File: config.mk
export PLATFORM = ihp-sg13g2
export DESIGN_NAME = ped_crossing_ctrl
export DESIGN_NICKNAME = d
export VERILOG_FILES = /design/src/rtl/traffic_pkg.sv /design/src/rtl/btn_sync_edge.sv /design/src/rtl/ped_crossing_ctrl.sv
export SDC_FILE = /design/constraint.sdc
export NUM_CORES = 1
export LEC_CHECK = 0
export BUFFER_PORTS_ARGS = -buffer_cell sg13g2_buf_2
export CAP_MARGIN = 20
export CORE_MARGIN = 20
export CORE_UTILIZATION = 30
export CTS_CLUSTER_DIAMETER = 120
export DETAILED_ROUTE_END_ITERATION = 8
export GPL_TIMING_DRIVEN = 0
export PLACE_DENSITY = 0.47
export SLEW_MARGIN = 20
export SYNTH_ARGS = -nofsm -noshare
export SYNTH_HDL_FRONTEND = slang
export SYNTH_HIERARCHICAL = 1
export SYNTH_SLANG_ARGS = --single-unit
File: constraint.sdc
create_clock -name clk -period 2.3 [get_ports clk]
set_clock_uncertainty 0.15 [all_clocks]
set_input_delay 0.69 -clock clk [delete_from_list [all_inputs] [get_ports clk]]
set_output_delay 0.69 -clock clk [all_outputs]
set_load 0.05 [all_outputs]
File: src/rtl/traffic_pkg.sv
// Shared definitions for the traffic-light and pedestrian crossing blocks.
package traffic_pkg;

  localparam logic [1:0] LIGHT_RED     = 2'b00;
  localparam logic [1:0] LIGHT_GREEN   = 2'b01;
  localparam logic [1:0] LIGHT_YELLOW  = 2'b10;
  localparam logic [1:0] LIGHT_ILLEGAL = 2'b11;

  typedef enum logic [2:0] {
    IDLE     = 3'd0,
    WAIT_RED = 3'd1,
    WALK     = 3'd2,
    CLEAR    = 3'd3,
    HOLD     = 3'd4
  } ped_state_t;

endpackage

File: src/rtl/btn_sync_edge.sv
// Two-flop synchronizer for an asynchronous input followed by a one-cycle
// rising-edge pulse; reusable for any slow sensor input.
module btn_sync_edge (
  input  logic clk,
  input  logic rst,
  input  logic din,
  output logic rise
);

  logic sync1_q, sync1_d;
  logic sync2_q, sync2_d;
  logic prev_q, prev_d;

  // Shift the raw input through the synchronizer and keep one history bit.
  always_comb begin
    sync1_d = din;
    sync2_d = sync1_q;
    prev_d  = sync2_q;
  end

  // Synchronizer and history registers, cleared asynchronously.
  always_ff @(posedge clk or posedge rst) begin
    if (rst) begin
      sync1_q <= 1'b0;
      sync2_q <= 1'b0;
      prev_q  <= 1'b0;
    end else begin
      sync1_q <= sync1_d;
      sync2_q <= sync2_d;
      prev_q  <= prev_d;
    end
  end

  assign rise = sync2_q & ~prev_q;

endmodule

File: src/rtl/ped_crossing_ctrl.sv
// Pedestrian crossing controller: latches button requests, grants WALK only
// at the start of a vehicle red phase, then runs a flashing clearance with
// countdown and a steady DON'T WALK hold until red ends.
module ped_crossing_ctrl
  import traffic_pkg::*;
#(
  parameter int WALK_CYC  = 4,
  parameter int CLEAR_CYC = 4
) (
  input  logic       clk,
  input  logic       rst,
  input  logic [1:0] light,
  input  logic       btn,
  output logic       walk,
  output logic       dont_walk,
  output logic [3:0] countdown,
  output logic       req_pending,
  output logic       fault
);

  localparam logic [3:0] WALK_LOAD  = 4'(WALK_CYC - 1);
  localparam logic [3:0] CLEAR_LOAD = 4'(CLEAR_CYC - 1);
  localparam logic [3:0] CLEAR_INIT = 4'(CLEAR_CYC);

  ped_state_t state_q, state_d;
  logic [1:0] light_q, light_d;
  logic [3:0] cnt_q, cnt_d;
  logic       walk_q, walk_d;
  logic       dont_walk_q, dont_walk_d;
  logic [3:0] countdown_q, countdown_d;
  logic       req_pending_q, req_pending_d;
  logic       fault_q, fault_d;

  logic btn_rise;
  logic red_now;
  logic red_entry;
  logic pending;

  btn_sync_edge u_btn_sync (
    .clk  (clk),
    .rst  (rst),
    .din  (btn),
    .rise (btn_rise)
  );

  assign red_now   = (light == LIGHT_RED);
  assign red_entry = red_now && (light_q != LIGHT_RED);
  assign pending   = req_pending_q | btn_rise;

  // Next-state and next-output logic; illegal codes and red ending during
  // WALK/CLEAR override normal sequencing and force a safe DON'T WALK.
  always_comb begin
    state_d       = state_q;
    light_d       = light;
    cnt_d         = cnt_q;
    walk_d        = walk_q;
    dont_walk_d   = dont_walk_q;
    countdown_d   = countdown_q;
    req_pending_d = pending;
    fault_d       = fault_q;

    if (light == LIGHT_ILLEGAL ||
        ((state_q == WALK || state_q == CLEAR) && !red_now)) begin
      fault_d     = 1'b1;
      walk_d      = 1'b0;
      dont_walk_d = 1'b1;
      countdown_d = 4'd0;
      cnt_d       = 4'd0;
      state_d     = pending ? WAIT_RED : IDLE;
    end else begin
      case (state_q)
        IDLE, WAIT_RED: begin
          walk_d      = 1'b0;
          dont_walk_d = 1'b1;
          countdown_d = 4'd0;
          if (red_entry && pending) begin
            state_d       = WALK;
            walk_d        = 1'b1;
            dont_walk_d   = 1'b0;
            cnt_d         = WALK_LOAD;
            req_pending_d = 1'b0;
          end else if (pending) begin
            state_d = WAIT_RED;
          end
        end
        WALK: begin
          if (cnt_q == 4'd0) begin
            state_d     = CLEAR;
            walk_d      = 1'b0;
            dont_walk_d = 1'b1;
            countdown_d = CLEAR_INIT;
            cnt_d       = CLEAR_LOAD;
          end else begin
            cnt_d = cnt_q - 4'd1;
          end
        end
        CLEAR: begin
          if (cnt_q == 4'd0) begin
            state_d     = HOLD;
            dont_walk_d = 1'b1;
            countdown_d = 4'd0;
          end else begin
            dont_walk_d = ~dont_walk_q;
            countdown_d = countdown_q - 4'd1;
            cnt_d       = cnt_q - 4'd1;
          end
        end
        HOLD: begin
          walk_d      = 1'b0;
          dont_walk_d = 1'b1;
          countdown_d = 4'd0;
          if (!red_now) begin
            state_d = pending ? WAIT_RED : IDLE;
          end
        end
        default: begin
          state_d     = IDLE;
          walk_d      = 1'b0;
          dont_walk_d = 1'b1;
          countdown_d = 4'd0;
          cnt_d       = 4'd0;
        end
      endcase
    end
  end

  // State and output registers; light_q resets to red so the red phase
  // present at reset release is never treated as a red entry.
  always_ff @(posedge clk or posedge rst) begin
    if (rst) begin
      state_q       <= IDLE;
      light_q       <= LIGHT_RED;
      cnt_q         <= 4'd0;
      walk_q        <= 1'b0;
      dont_walk_q   <= 1'b1;
      countdown_q   <= 4'd0;
      req_pending_q <= 1'b0;
      fault_q       <= 1'b0;
    end else begin
      state_q       <= state_d;
      light_q       <= light_d;
      cnt_q         <= cnt_d;
      walk_q        <= walk_d;
      dont_walk_q   <= dont_walk_d;
      countdown_q   <= countdown_d;
      req_pending_q <= req_pending_d;
      fault_q       <= fault_d;
    end
  end

  assign walk        = walk_q;
  assign dont_walk   = dont_walk_q;
  assign countdown   = countdown_q;
  assign req_pending = req_pending_q;
  assign fault       = fault_q;

endmodule

File: ihp-sg13g2_excerpts/config.mk
# Some lines of ihp-sg13g2/config.mk
# A value set with ?= is a default, which the design's own settings replace.
export DONT_USE_CELLS += \
sg13g2_lgcp_1 \
sg13g2_sighold \
sg13g2_slgcp_1 \
sg13g2_dfrbp_2
export IO_PLACER_V ?= Metal2
export IO_PLACER_H ?= Metal3
export CORE_MARGIN ?= 17.5
export PLACE_DENSITY ?= 0.65
export MIN_ROUTING_LAYER    ?= Metal2
export MAX_ROUTING_LAYER    ?= Metal5
File: ihp-sg13g2_excerpts/tech.lef
# Some lines of ihp-sg13g2/lef/sg13g2_tech.lef
LAYER Metal1
  TYPE ROUTING ;
  DIRECTION HORIZONTAL ;
  PITCH 0.42 ;
  WIDTH 0.16 ;
END Metal1
LAYER Metal2
  TYPE ROUTING ;
  DIRECTION VERTICAL ;
  PITCH 0.48 ;
  WIDTH 0.20 ;
END Metal2
LAYER Metal3
  TYPE ROUTING ;
  DIRECTION HORIZONTAL ;
  PITCH 0.42 ;
  WIDTH 0.20 ;
END Metal3
LAYER Metal4
  TYPE ROUTING ;
  DIRECTION VERTICAL ;
  PITCH 0.48 ;
  WIDTH 0.20 ;
END Metal4
LAYER Metal5
  TYPE ROUTING ;
  DIRECTION HORIZONTAL ;
  PITCH 0.42 ;
  WIDTH 0.20 ;
END Metal5
# Some lines of ihp-sg13g2/lef/sg13g2_stdcell.lef
SITE CoreSite
  CLASS CORE ;
  SIZE 0.48 BY 3.78 ;
END CoreSite
File: ihp-sg13g2_excerpts/setRC.tcl
# Some lines of ihp-sg13g2/setRC.tcl
# Resistance in kohm and capacitance in pF, per um of wire. Final timing uses extracted values instead.
set_layer_rc -layer Metal2 -resistance 2.53519E-03 -capacitance 1.69121E-04
set_layer_rc -layer Metal3 -resistance 1.54329E-03 -capacitance 1.82832E-04
set_layer_rc -layer Metal4 -resistance 6.31424E-04 -capacitance 1.66454E-04
set_layer_rc -layer Metal5 -resistance 6.84051E-04 -capacitance 8.57431E-05
set_wire_rc -signal -resistance 2.07259E-03 -capacitance 1.73072E-04
set_wire_rc -clock -resistance 2.48603E-03 -capacitance 1.44812E-04
File: ihp-sg13g2_excerpts/cells.lib
/* Excerpt of the cell library that the flow read, with its values unchanged. It holds, for a
   selection of cell families, the type with the most total area after synthesis (run 1). Some cells
   of the worst setup path after layout (run 1) are included. Some of that path's arcs have their
   delay table, with only the index points near the path's slews and loads. Where several tables fit
   an arc's edges, the slowest sets its delay; tables that set no delay on this path are left out.
   Further tables are examples, with their first few index points only. Other cells, attributes and
   tables are omitted. */
/* ihp-sg13g2/lib/sg13g2_stdcell_typ_1p20V_25C.lib */
library (sg13g2_stdcell_typ_1p20V_25C) {
  delay_model : table_lookup;
  capacitive_load_unit (1,pf);
  leakage_power_unit : "1pW";
  time_unit : "1ns";
  voltage_unit : "1V";
  nom_temperature : 25;
  nom_voltage : 1.2;
  operating_conditions (sg13g2_stdcell_typ_1p20V_25C) {
    process : 1;
    temperature : 25;
    voltage : 1.2;
  }
  lu_table_template (TIMING_DELAY_7x7ds1) {
    variable_1 : input_net_transition;
    variable_2 : total_output_net_capacitance;
  }
  power_lut_template (passive_POWER_7x1ds1) {
    variable_1 : input_transition_time;
  }
  cell (sg13g2_a21o_1) {
    area : 12.7008;
    pin (X) {
      direction : "output";
      function : "((A1*A2)+B1)";
      timing () {
        related_pin : "A2";
        timing_sense : positive_unate;
        timing_type : combinational;
        when : "!B1";
        cell_rise (TIMING_DELAY_7x7ds1) {
          index_1 ("0.0966, 0.174, 0.3294, 0.6408");
          index_2 ("0.001, 0.0234, 0.039");
          values ( \
            "0.117911, 0.188922, 0.232824", \
            "0.142171, 0.214277, 0.258252", \
            "0.17877, 0.252846, 0.296815", \
            "0.232075, 0.311295, 0.355585" \
          );
        }
      }
    }
    pin (A1) {
      direction : "input";
      capacitance : 0.00271758;
    }
    pin (A2) {
      direction : "input";
      capacitance : 0.00280734;
    }
    pin (B1) {
      direction : "input";
      capacitance : 0.00263163;
    }
  }
  cell (sg13g2_a21oi_1) {
    area : 9.072;
    cell_leakage_power : 114.477;
    pin (Y) {
      direction : "output";
      function : "!((A1*A2)+B1)";
    }
    pin (A1) {
      direction : "input";
      capacitance : 0.00301392;
    }
    pin (A2) {
      direction : "input";
      capacitance : 0.00304949;
    }
    pin (B1) {
      direction : "input";
      capacitance : 0.00287829;
    }
  }
  cell (sg13g2_buf_1) {
    area : 7.2576;
    pin (X) {
      direction : "output";
      function : "A";
      timing () {
        related_pin : "A";
        timing_sense : positive_unate;
        timing_type : combinational;
        cell_fall (TIMING_DELAY_7x7ds1) {
          index_1 ("0.0186, 0.0966");
          index_2 ("0.001, 0.0234, 0.039");
          values ( \
            "0.0526983, 0.107891, 0.142774", \
            "0.0854813, 0.142136, 0.177085" \
          );
        }
      }
    }
    pin (A) {
      direction : "input";
      capacitance : 0.00226339;
    }
  }
  cell (sg13g2_dfrbpq_1) {
    area : 48.9888;
    cell_leakage_power : 510.516;
    pin (Q) {
      direction : "output";
      function : "IQ";
    }
    pin (CLK) {
      direction : "input";
      capacitance : 0.00276968;
      internal_power () {
        rise_power (passive_POWER_7x1ds1) {
          index_1 ("0.0186, 0.0966");
          values ( \
            "0.0110468, 0.0106605" \
          );
        }
      }
    }
    pin (D) {
      direction : "input";
      capacitance : 0.00141962;
    }
    pin (RESET_B) {
      direction : "input";
      capacitance : 0.00508666;
    }
    ff (IQ,IQN) {
      clear : "RESET_B'";
      clocked_on : "CLK";
      next_state : "D";
    }
  }
  cell (sg13g2_mux2_1) {
    area : 18.144;
    pin (X) {
      direction : "output";
      function : "(!S*A0)+(S*A1)";
      timing () {
        related_pin : "S";
        timing_sense : negative_unate;
        timing_type : combinational;
        when : "(A0 * !A1)";
        cell_rise (TIMING_DELAY_7x7ds1) {
          index_1 ("0.0186, 0.0966");
          index_2 ("0.001, 0.0234");
          values ( \
            "0.115562, 0.184804", \
            "0.148863, 0.218209" \
          );
        }
      }
    }
    pin (A0) {
      direction : "input";
      capacitance : 0.00278055;
    }
    pin (A1) {
      direction : "input";
      capacitance : 0.00288461;
    }
    pin (S) {
      direction : "input";
      capacitance : 0.00505031;
    }
  }
  cell (sg13g2_o21ai_1) {
    area : 9.072;
    cell_leakage_power : 126.64;
    pin (Y) {
      direction : "output";
      function : "!((A1+A2)*B1)";
      timing () {
        related_pin : "B1";
        timing_sense : negative_unate;
        timing_type : combinational;
        when : "(!A1 * A2)";
        cell_fall (TIMING_DELAY_7x7ds1) {
          index_1 ("0.0186, 0.0966");
          index_2 ("0.001, 0.0234");
          values ( \
            "0.0305325, 0.125421", \
            "0.0513187, 0.164905" \
          );
        }
      }
    }
    pin (A1) {
      direction : "input";
      capacitance : 0.00337155;
    }
    pin (A2) {
      direction : "input";
      capacitance : 0.0033406;
    }
    pin (B1) {
      direction : "input";
      capacitance : 0.00320963;
    }
  }
}
# --- The excerpt's cells in the synthesized netlist (run 1) ---
synth_cells_by_type:
  columns: ["cell", "count", "area_um2"]
  rows:
  - ["dfrbpq_1", 20, 979.8]
  - ["o21ai_1", 13, 117.9]
  - ["a21oi_1", 10, 90.7]
  - ["a21o_1", 5, 63.5]
  - ["mux2_1", 2, 36.3]
  - ["buf_1", 2, 14.5]
  - ["types not in the excerpt (23)", 60, 591.3]
  - ["total", 112, 1894.0]

# --- Slew, load and delay along the final worst setup path (run 1) ---
# Loads are pin plus wire capacitance. Wire resistance can move a delay away from a plain table lookup.
layout_launch:
  path_kind: "input to register"
  input_arrival_ns: 0.6900
layout_arcs:
  columns: ["cell", "arc", "edges", "wire_delay_in_ns", "input_transition_ns", "load_cap_pF", "cell_delay_ns", "t_out_ns"]
  rows:
  - ["buf_2", "A->X", "fall->fall", 0.0000, 0.0001, 0.0130, 0.0684, 0.7584]
  - ["buf_2", "A->X", "fall->fall", 0.0003, 0.0315, 0.0131, 0.0833, 0.8419]
  - ["buf_1", "A->X", "fall->fall", 0.0002, 0.0325, 0.0390, 0.1484, 0.9905]
  - ["nor3_2", "B->Y", "fall->rise", 0.0006, 0.1254, 0.0418, 0.2841, 1.2752]
  - ["a21o_1", "A2->X", "rise->rise", 0.0012, 0.2917, 0.0096, 0.1982, 1.4747]
  - ["o21ai_1", "B1->Y", "rise->fall", 0.0001, 0.0561, 0.0055, 0.0612, 1.5360]
  - ["mux2_1", "S->X", "fall->rise", 0.0000, 0.0560, 0.0059, 0.1466, 1.6826]
layout_capture:
  arrival_time_ns: 1.6827
  t_required_ns: 2.2188
  setup_slack_ns: 0.5361

==> results of run 1 <==
==> final cells by class <==
| type | count | area (µm²) |
|---|---|---|
| Fill cell | 399 | 3870 |
| Sequential cell | 20 | 980 |
| Multi-Input combinational cell | 80 | 811 |
| Timing Repair Buffer | 18 | 152 |
| Clock buffer | 5 | 72.6 |
| Buffer | 6 | 70.8 |
| Inverter | 6 | 32.7 |
==> power by group through the flow <==
stage	clock, mW	sequential [mW]	combinational, mW
floorplan	0	0.518	0.103
global placement	0	0.509	0.143
detailed placement	0	0.511	0.148
CTS	0.162	0.505	0.149
global route	0.177	0.507	0.163
finish	0.155	0.505	0.147
==> worst paths after layout <==
path / startpoint / to / slack, ns / depth (start not counted)
max in group asynchronous: rst / countdown[2]$_DFFE_PP0P_ / 1.09 / 3
hold / removal: u_btn_sync/sync1_q$_DFF_PP0_ / u_btn_sync/prev_d$_DFF_PP0_ / 0.04 / 0
min in group asynchronous: rst / u_btn_sync/prev_d$_DFF_PP0_ / 0.61 / 2
hold reg to reg: u_btn_sync/sync1_q$_DFF_PP0_ / u_btn_sync/prev_d$_DFF_PP0_ / 0.04 / 0
setup / recovery: light[1] / cnt_q[0]$_DFFE_PP0P_ / 0.54 / 7
setup reg to reg: state_q[2]$_DFFE_PP0P_ / cnt_q[0]$_DFFE_PP0P_ / 0.90 / 6
==> critical path: cells and delay by family <==
kind / cells / cell delay [ns]
buffers and inverters: 3 / 0.30
AND/OR/NAND/NOR: 1 / 0.28
AO/OA/AOI/OAI: 2 / 0.26
multiplexers: 1 / 0.15
==> routing by layer <==
| metal | part of all wire | track usage |
|---|---|---|
| Metal4 | 0.043 | 0.00373 |
| Metal3 | 0.42 | 0.0541 |
| Metal2 | 0.54 | 0.0865 |
| Metal5 | 0 | 0 |
==> flip-flops by register name, summed over array words and instances (netlist names) <==
signal / flops
walk: 1
state_q: 3
light_q: 2
countdown: 4
cnt_q: 4
u_btn_sync/prev_d: 1
req_pending: 1
dont_walk: 1
u_btn_sync/prev_q: 1
fault: 1
u_btn_sync/sync1_q: 1
==> cells in the mapped netlist (2+ instances only) <==
cell type | instances | area (µm²)
sg13g2_nor3_1 | 3 | 27.2
sg13g2_nor2_1 | 10 | 72.6
sg13g2_nand2b_1 | 4 | 36.3
sg13g2_o21ai_1 | 13 | 118
sg13g2_mux2_1 | 2 | 36.3
sg13g2_nand2_1 | 3 | 21.8
sg13g2_nor2b_1 | 3 | 27.2
sg13g2_xor2_1 | 3 | 43.5
sg13g2_nand3_1 | 3 | 27.2
sg13g2_a21oi_1 | 10 | 90.7
sg13g2_buf_1 | 2 | 14.5
sg13g2_buf_2 | 2 | 18.1
sg13g2_nand2_2 | 2 | 21.8
sg13g2_a22oi_1 | 5 | 54.2
sg13g2_inv_1 | 6 | 32.7
sg13g2_dfrbpq_1 | 20 | 980
sg13g2_and2_1 | 5 | 45.4
sg13g2_a21o_1 | 5 | 63.5
==> cells by family (layout without fill, tap and decap cells) <==
logic type / Yosys count / count (layout) / synth area share
compound gates: 34 / 34 / 0.180
xor+xnor: 3 / 3 / 0.0230
buf+inv: 12 / 35 / 0.0546
flops: 20 / 20 / 0.517
mux: 2 / 2 / 0.0192
simple gates: 41 / 41 / 0.206
==> through the flow <==
stage | setup slack [ns] | cells
6_report | 0.536 | 135
4_1_cts | 0.549 | 135
3_5_place_dp | 0.352 | 130
2_1_floorplan | 0.707 | 112
5_1_grt | 0.469 | 135
3_3_place_gp | 0.471 | 124
==> results summary, run 1 <==
The initial antenna violation count came out at 0. Summed over all nets, the switching power comes to 172 µW. The core region area came out at 5990 µm². The residual overflow from global routing is 0. The number of pins exceeding their max-slew limit in the final report came to 0.

The first-pass GRT wire length is 5390 µm. The number of H-tree branching levels came out at 2. The count of buffers inserted at the top-level ports is 12. The sum of routed wire segments on Metal2 is 1780 µm.

The total iterations of the first detailed-routing run came out at 4. The mean area per synthesized cell is 16.9 µm². The power after layout came out at 808 µW.

The smallest clock period supported by the final layout is computed as 1.76 ns. In the layout the commonest cells are 20 x sg13g2_dfrbpq_1, 14 x sg13g2_buf_2, 13 x sg13g2_o21ai_1, 10 x sg13g2_a21oi_1, 10 x sg13g2_nor2_1. The library cell used most frequently in the layout, excluding fill and tap cells, is sg13g2_dfrbpq_1.

Synthesis instantiated 29 different standard cells from the library. The total internal power came out at 635 µW. The placed instances occupy a cell area of 2050 µm². The per-cell via count in the routed design is 6.34. The tree is rooted in a sg13g2_buf_4. Setup repair after global routing left no endpoint under its margin. After detailed routing, the total wire length is 3320 µm.

The worst hold path belongs to the class flip-flop to flip-flop. The final HPWL from detailed placement is 2550 µm. The part of the total power dissipated in sequential elements came out at 0.626.

The clock insertion delay at the later pin of the skew report came out at 0.19 ns. Entering global routing, the biggest net connects 9 pins. The iteration-0 DRC count of the detailed router came out at 47. In the global route stage, overall resource usage came out at 0.0349.

The clock buffer count from CTS came out at 5. The largest fanout of any net on the critical path came out at 8. The starting utilization of the core area is 0.316. The remaining routing DRC violations came out at 0. Row generation in the floorplan step produced 20 rows.

Compared with the post-synthesis result, the final layout area differs by 11.9%. The sum of Metal3 wire segment lengths after detailed routing came out at 1390 µm. The critical path data required time is 2.22 ns.

The number of violations of the max-capacitance limit came out at 0. STA classifies the critical path endpoint as a flip-flop. In this run, synthesis produced a sequential element count of 20.

The Metal4 routed wirelength came out at 141 µm. The type of element launching the critical path is an input port. The cell area after technology mapping is 1890 µm². The number of max-fanout violations in the final report was 0. The area of the die is 14300 µm². The synthesized instance count came out at 112.

In the final layout, the share of cells above drive strength 1 is 0.200. The worst-path cell with the longest stage delay is sg13g2_nor3_2. The number of buffers inserted by post-CTS setup repair is 0.

TritonCTS built the clock tree. The critical path class is input port to flip-flop. The tightest hold path in the finished design has a slack of 0.0442 ns. The floorplan step set the die height to 119 µm. The total negative setup slack is 0 ns. The routed length per instance came out at 24.6 µm.

The delay contributed by the slowest stage of the critical path came out at 0.28 ns. The utilization of the core after routing is 0.354. The count of vias placed by the detailed router came out at 856. The number of diodes added for antenna fixing came out at 0.

The number of routed nets with antenna violations came out at 0. The data arrival time of the critical path came out at 1.68 ns. The share of the clock period used by the worst path is 0.767. The actual transition at the worst max-transition pin is 0.364 ns. The total nets after synthesis is 117. Tap insertion was completed with 0 tapcells. Counting along the longest clock path gives a buffer depth of 2. The run finished with clean final reports. The cell that appears most often on the critical path is sg13g2_buf_2. The static leakage power is 249 nW. For this run, the register share of the synthesized area comes to 0.517. Of the total power, combinational logic draws 0.182. The clock share of power came out at 0.192. At the end of routability-driven placement, the weighted congestion stood at 0.471. The maximum achievable frequency came out at 567 MHz. In the synthesized netlist the dominant register cell turns out to be sg13g2_dfrbpq_1.

The worst vdd rail ir drop is 1.74 mV. The number of nets in the finished design is 142. The number of clock sinks is 20. The number of global-route vias before repair is 875. The finished cells cover 2120 µm². The die is 119 µm wide.

The count of warnings emitted by yosys came out at 4. The critical path goes through buf_2 > buf_2 > buf_1 > nor3_2 > a21o_1 > o21ai_1 > mux2_1. The clock transition at the registers of the reported paths is 0.04 ns. The number of buffers added to fix hold violations after cts is 0. The final hold violation count came out at 0. The number of gates given a new drive strength after cts is 0. The number of failing setup endpoints in the final timing report came out at 0. Of the total power, the share spent switching nets is 0.214. The headroom to the max-slew limit is 0.855. The number of top-level design ports came out at 13. Dividing total power by cell area gives a power density of 381 nW/µm².
No activity file was read; power rests on OpenSTA's default activity.
==> inputs of run 2 (changes only) <==
--- a/config.mk
+++ b/config.mk
@@ -12,7 +12,7 @@
 export CTS_CLUSTER_DIAMETER = 120
 export DETAILED_ROUTE_END_ITERATION = 8
 export GPL_TIMING_DRIVEN = 0
-export PLACE_DENSITY = 0.47
+export PLACE_DENSITY = 0.49
 export SLEW_MARGIN = 20
 export SYNTH_ARGS = -nofsm -noshare
 export SYNTH_HDL_FRONTEND = slang
==> constraint.sdc (replaced) <==
create_clock -name clk -period 1.6 [get_ports clk]
set_clock_uncertainty 0.15 [all_clocks]
set_input_delay 0.48 -clock clk [delete_from_list [all_inputs] [get_ports clk]]
set_output_delay 0.48 -clock clk [all_outputs]
set_load 0.05 [all_outputs]
==> run 2 against run 1 <==
Utilization did not move. Die area is the same. Worst setup slack lost 0.43 ns. Clock power increased by 43%. Via count fell by 0.12%. First-iteration DRC count up 130%. Final cell count unchanged. Combinational power up 44%. Sequential share of layout area unchanged. Total power is 44% higher. Largest cell class unchanged. Highest routed layer unchanged.
==> results summary, run 2 (same netlist as run 1, synthesis figures left out) <==
TritonCTS built the clock tree. The critical path data required time came out at 1.52 ns. The final route contains 855 vias. The number of failing setup endpoints in the final timing report came out at 0. The cell sitting at the root of the clock tree is a sg13g2_buf_4. After detailed routing, the number of remaining DRC violations is 0.

The utilization of the core after routing is 0.354. The starting utilization of the core area is 0.316. The number of global-route vias before repair is 863.

For the worst flop-to-flop path, the logic depth is 6. The end of the worst register-to-register path is cnt_q[0]$_DFFE_PP0P_. The sum of routed wire segments on Metal2 came out at 1720 µm. The aggregate global-route resource usage came out at 0.0333.

The number of buffers on the longest clock path is 2. The number of clock sinks is 20. The Metal4 routed wirelength is 41 µm. The count of buffers inserted at the top-level ports came out at 12. The post-route minimum period came out at 1.50 ns. The sum of Metal3 wire segment lengths after detailed routing came out at 1470 µm. The number of H-tree branching levels is 2. The clock transition at the registers of the reported paths came out at 0.04 ns.

The most common library cell in the layout ignoring fill and taps is sg13g2_dfrbpq_1. The clock buffer count from CTS is 5. The path class of the tightest hold or removal check is flip-flop to flip-flop. The floorplan step set the die height to 119 µm.

The number of violations of the max-capacitance limit came out at 0. The residual overflow from global routing came out at 0. The final HPWL from detailed placement is 2490 µm. The number of antenna diodes in the final layout is 0. The analysis attributes to cell leakage a power of 251 nW. The data arrival time of the critical path is 1.42 ns.

From left edge to right edge, the die measures 119 µm. The floorplan has 20 rows. The headroom to the max-slew limit came out at 0.847.

In this run, post-CTS repair resized a total of 0 instances. After detailed routing, the average wire length per cell comes to 24.0 µm. Setup repair after global routing left no endpoint under its margin. The last element of the critical path is cnt_q[0]$_DFFE_PP0P_. The worst reg2reg path startpoint is state_q[2]$_DFFE_PP0P_. In this run the standard cell core region covers 5990 µm². The tightest hold margin came out at 0.0523 ns.

Tracing the worst setup path back leads to its startpoint at light[1]. The number of max-fanout violations in the final report is 0. The actual transition at the worst max-transition pin came out at 0.383 ns.

The first global-routing pass estimated 5060 µm of wire. The number of tap instances is 0. The largest fanout of any net on the critical path came out at 8. The clock insertion delay at the later pin of the skew report came out at 0.19 ns. The number of buffers added to fix hold violations after cts came out at 0. For flop-to-flop paths, the worst setup slack is 0.17 ns. The number of top-level design ports came out at 13.

The total iterations of the first detailed-routing run is 4. Setup slack closes at 0.105 ns. The critical path in this run is classified as input port to flip-flop. The number of buffers inserted by post-CTS setup repair came out at 0. The iteration-0 DRC count of the detailed router is 108. The worst hold path was traced through 0 stages. The share of the clock period used by the worst path came out at 0.934. The total length of routed wires is 3230 µm. The area of the die came out at 14300 µm².

The number of routed nets with antenna violations came out at 0. The power per standard cell area came out at 547 nW/µm². STA classifies the critical path startpoint as an input port. The flow ran to the end, and the final reports show no timing, DRC or antenna violations.

The maximum achievable frequency came out at 669 MHz. The largest net degree at the start of global routing is 9. The fraction of final layout cells sized beyond drive strength 1 is 0.200. The number of pins exceeding their max-slew limit in the final report came out at 0. The top cell types in the final layout, fill and taps aside, are 20 x sg13g2_dfrbpq_1, 14 x sg13g2_buf_2, 13 x sg13g2_o21ai_1, 10 x sg13g2_a21oi_1, 10 x sg13g2_nor2_1. The congestion estimate from routability-driven global placement came to 0.479. The initial antenna violation count was 0. The worst setup path is captured at a flip-flop. The final layout contains 142 nets.

VDD sags by at most 2.29 mV. Before CTS, the worst setup slack after placement is -0.0771 ns. The final hold violation count was 0.

The area growth from synthesis to final layout is 11.9%. The per-cell via count in the routed design is 6.33.
-- run 2: cell type report --
cell class                 instances  area, µm²
fill                             386       3870
sequential                        20        980
multi-input combinational         80        811
timing repair buffer              18        152
clock buffer                       5       72.6
buffer                             6       70.8
inverter                           6       32.7
-- run 2: critical path, cell delays in order --
cell and delay, ns:
sg13g2_buf_2 0.07, sg13g2_buf_2 0.08, sg13g2_buf_1 0.14, sg13g2_nor3_2 0.25
sg13g2_a21o_1 0.19, sg13g2_o21ai_1 0.06, sg13g2_mux2_1 0.14
-- run 2: how the worst min path moves through the flow --
stage | from | endpoint
after detailed placement | u_btn_sync/sync1_q$_DFF_PP0_ | u_btn_sync/prev_d$_DFF_PP0_
after CTS | u_btn_sync/sync1_q$_DFF_PP0_ | u_btn_sync/prev_d$_DFF_PP0_
after global routing | u_btn_sync/sync1_q$_DFF_PP0_ | u_btn_sync/prev_d$_DFF_PP0_
after global placement | u_btn_sync/sync1_q$_DFF_PP0_ | u_btn_sync/prev_d$_DFF_PP0_
after floorplan | u_btn_sync/sync1_q$_DFF_PP0_ | u_btn_sync/prev_d$_DFF_PP0_
final | u_btn_sync/sync1_q$_DFF_PP0_ | u_btn_sync/prev_d$_DFF_PP0_
-- run 2: power by group --
part	switching, mW	total, mW	internal, mW
Clock	0.107	0.222	0.115
Combinational	0.125	0.212	0.0872
Sequential	0.0149	0.726	0.711
Total	0.247	1.16	0.913
-- run 2: metal layers --
metal   vias up  global-route usage  share of wire
Metal1      453                   -              -
Metal2      393              0.0827           0.53
Metal3        9              0.0536           0.46
Metal4        0            0.000678          0.013
Metal5        -                   0              0
-- run 2: metrics by stage --
stage	instance area (µm²)	power, mW	TNS (ns)	cells
after global placement	2000	0.938	-0.0154	124
after global routing	2120	1.21	0	135
after detailed placement	2050	0.946	-0.0934	130
after floorplan	1890	0.892	0	112
after CTS	2120	1.17	0	135
final	2120	1.16	0	135
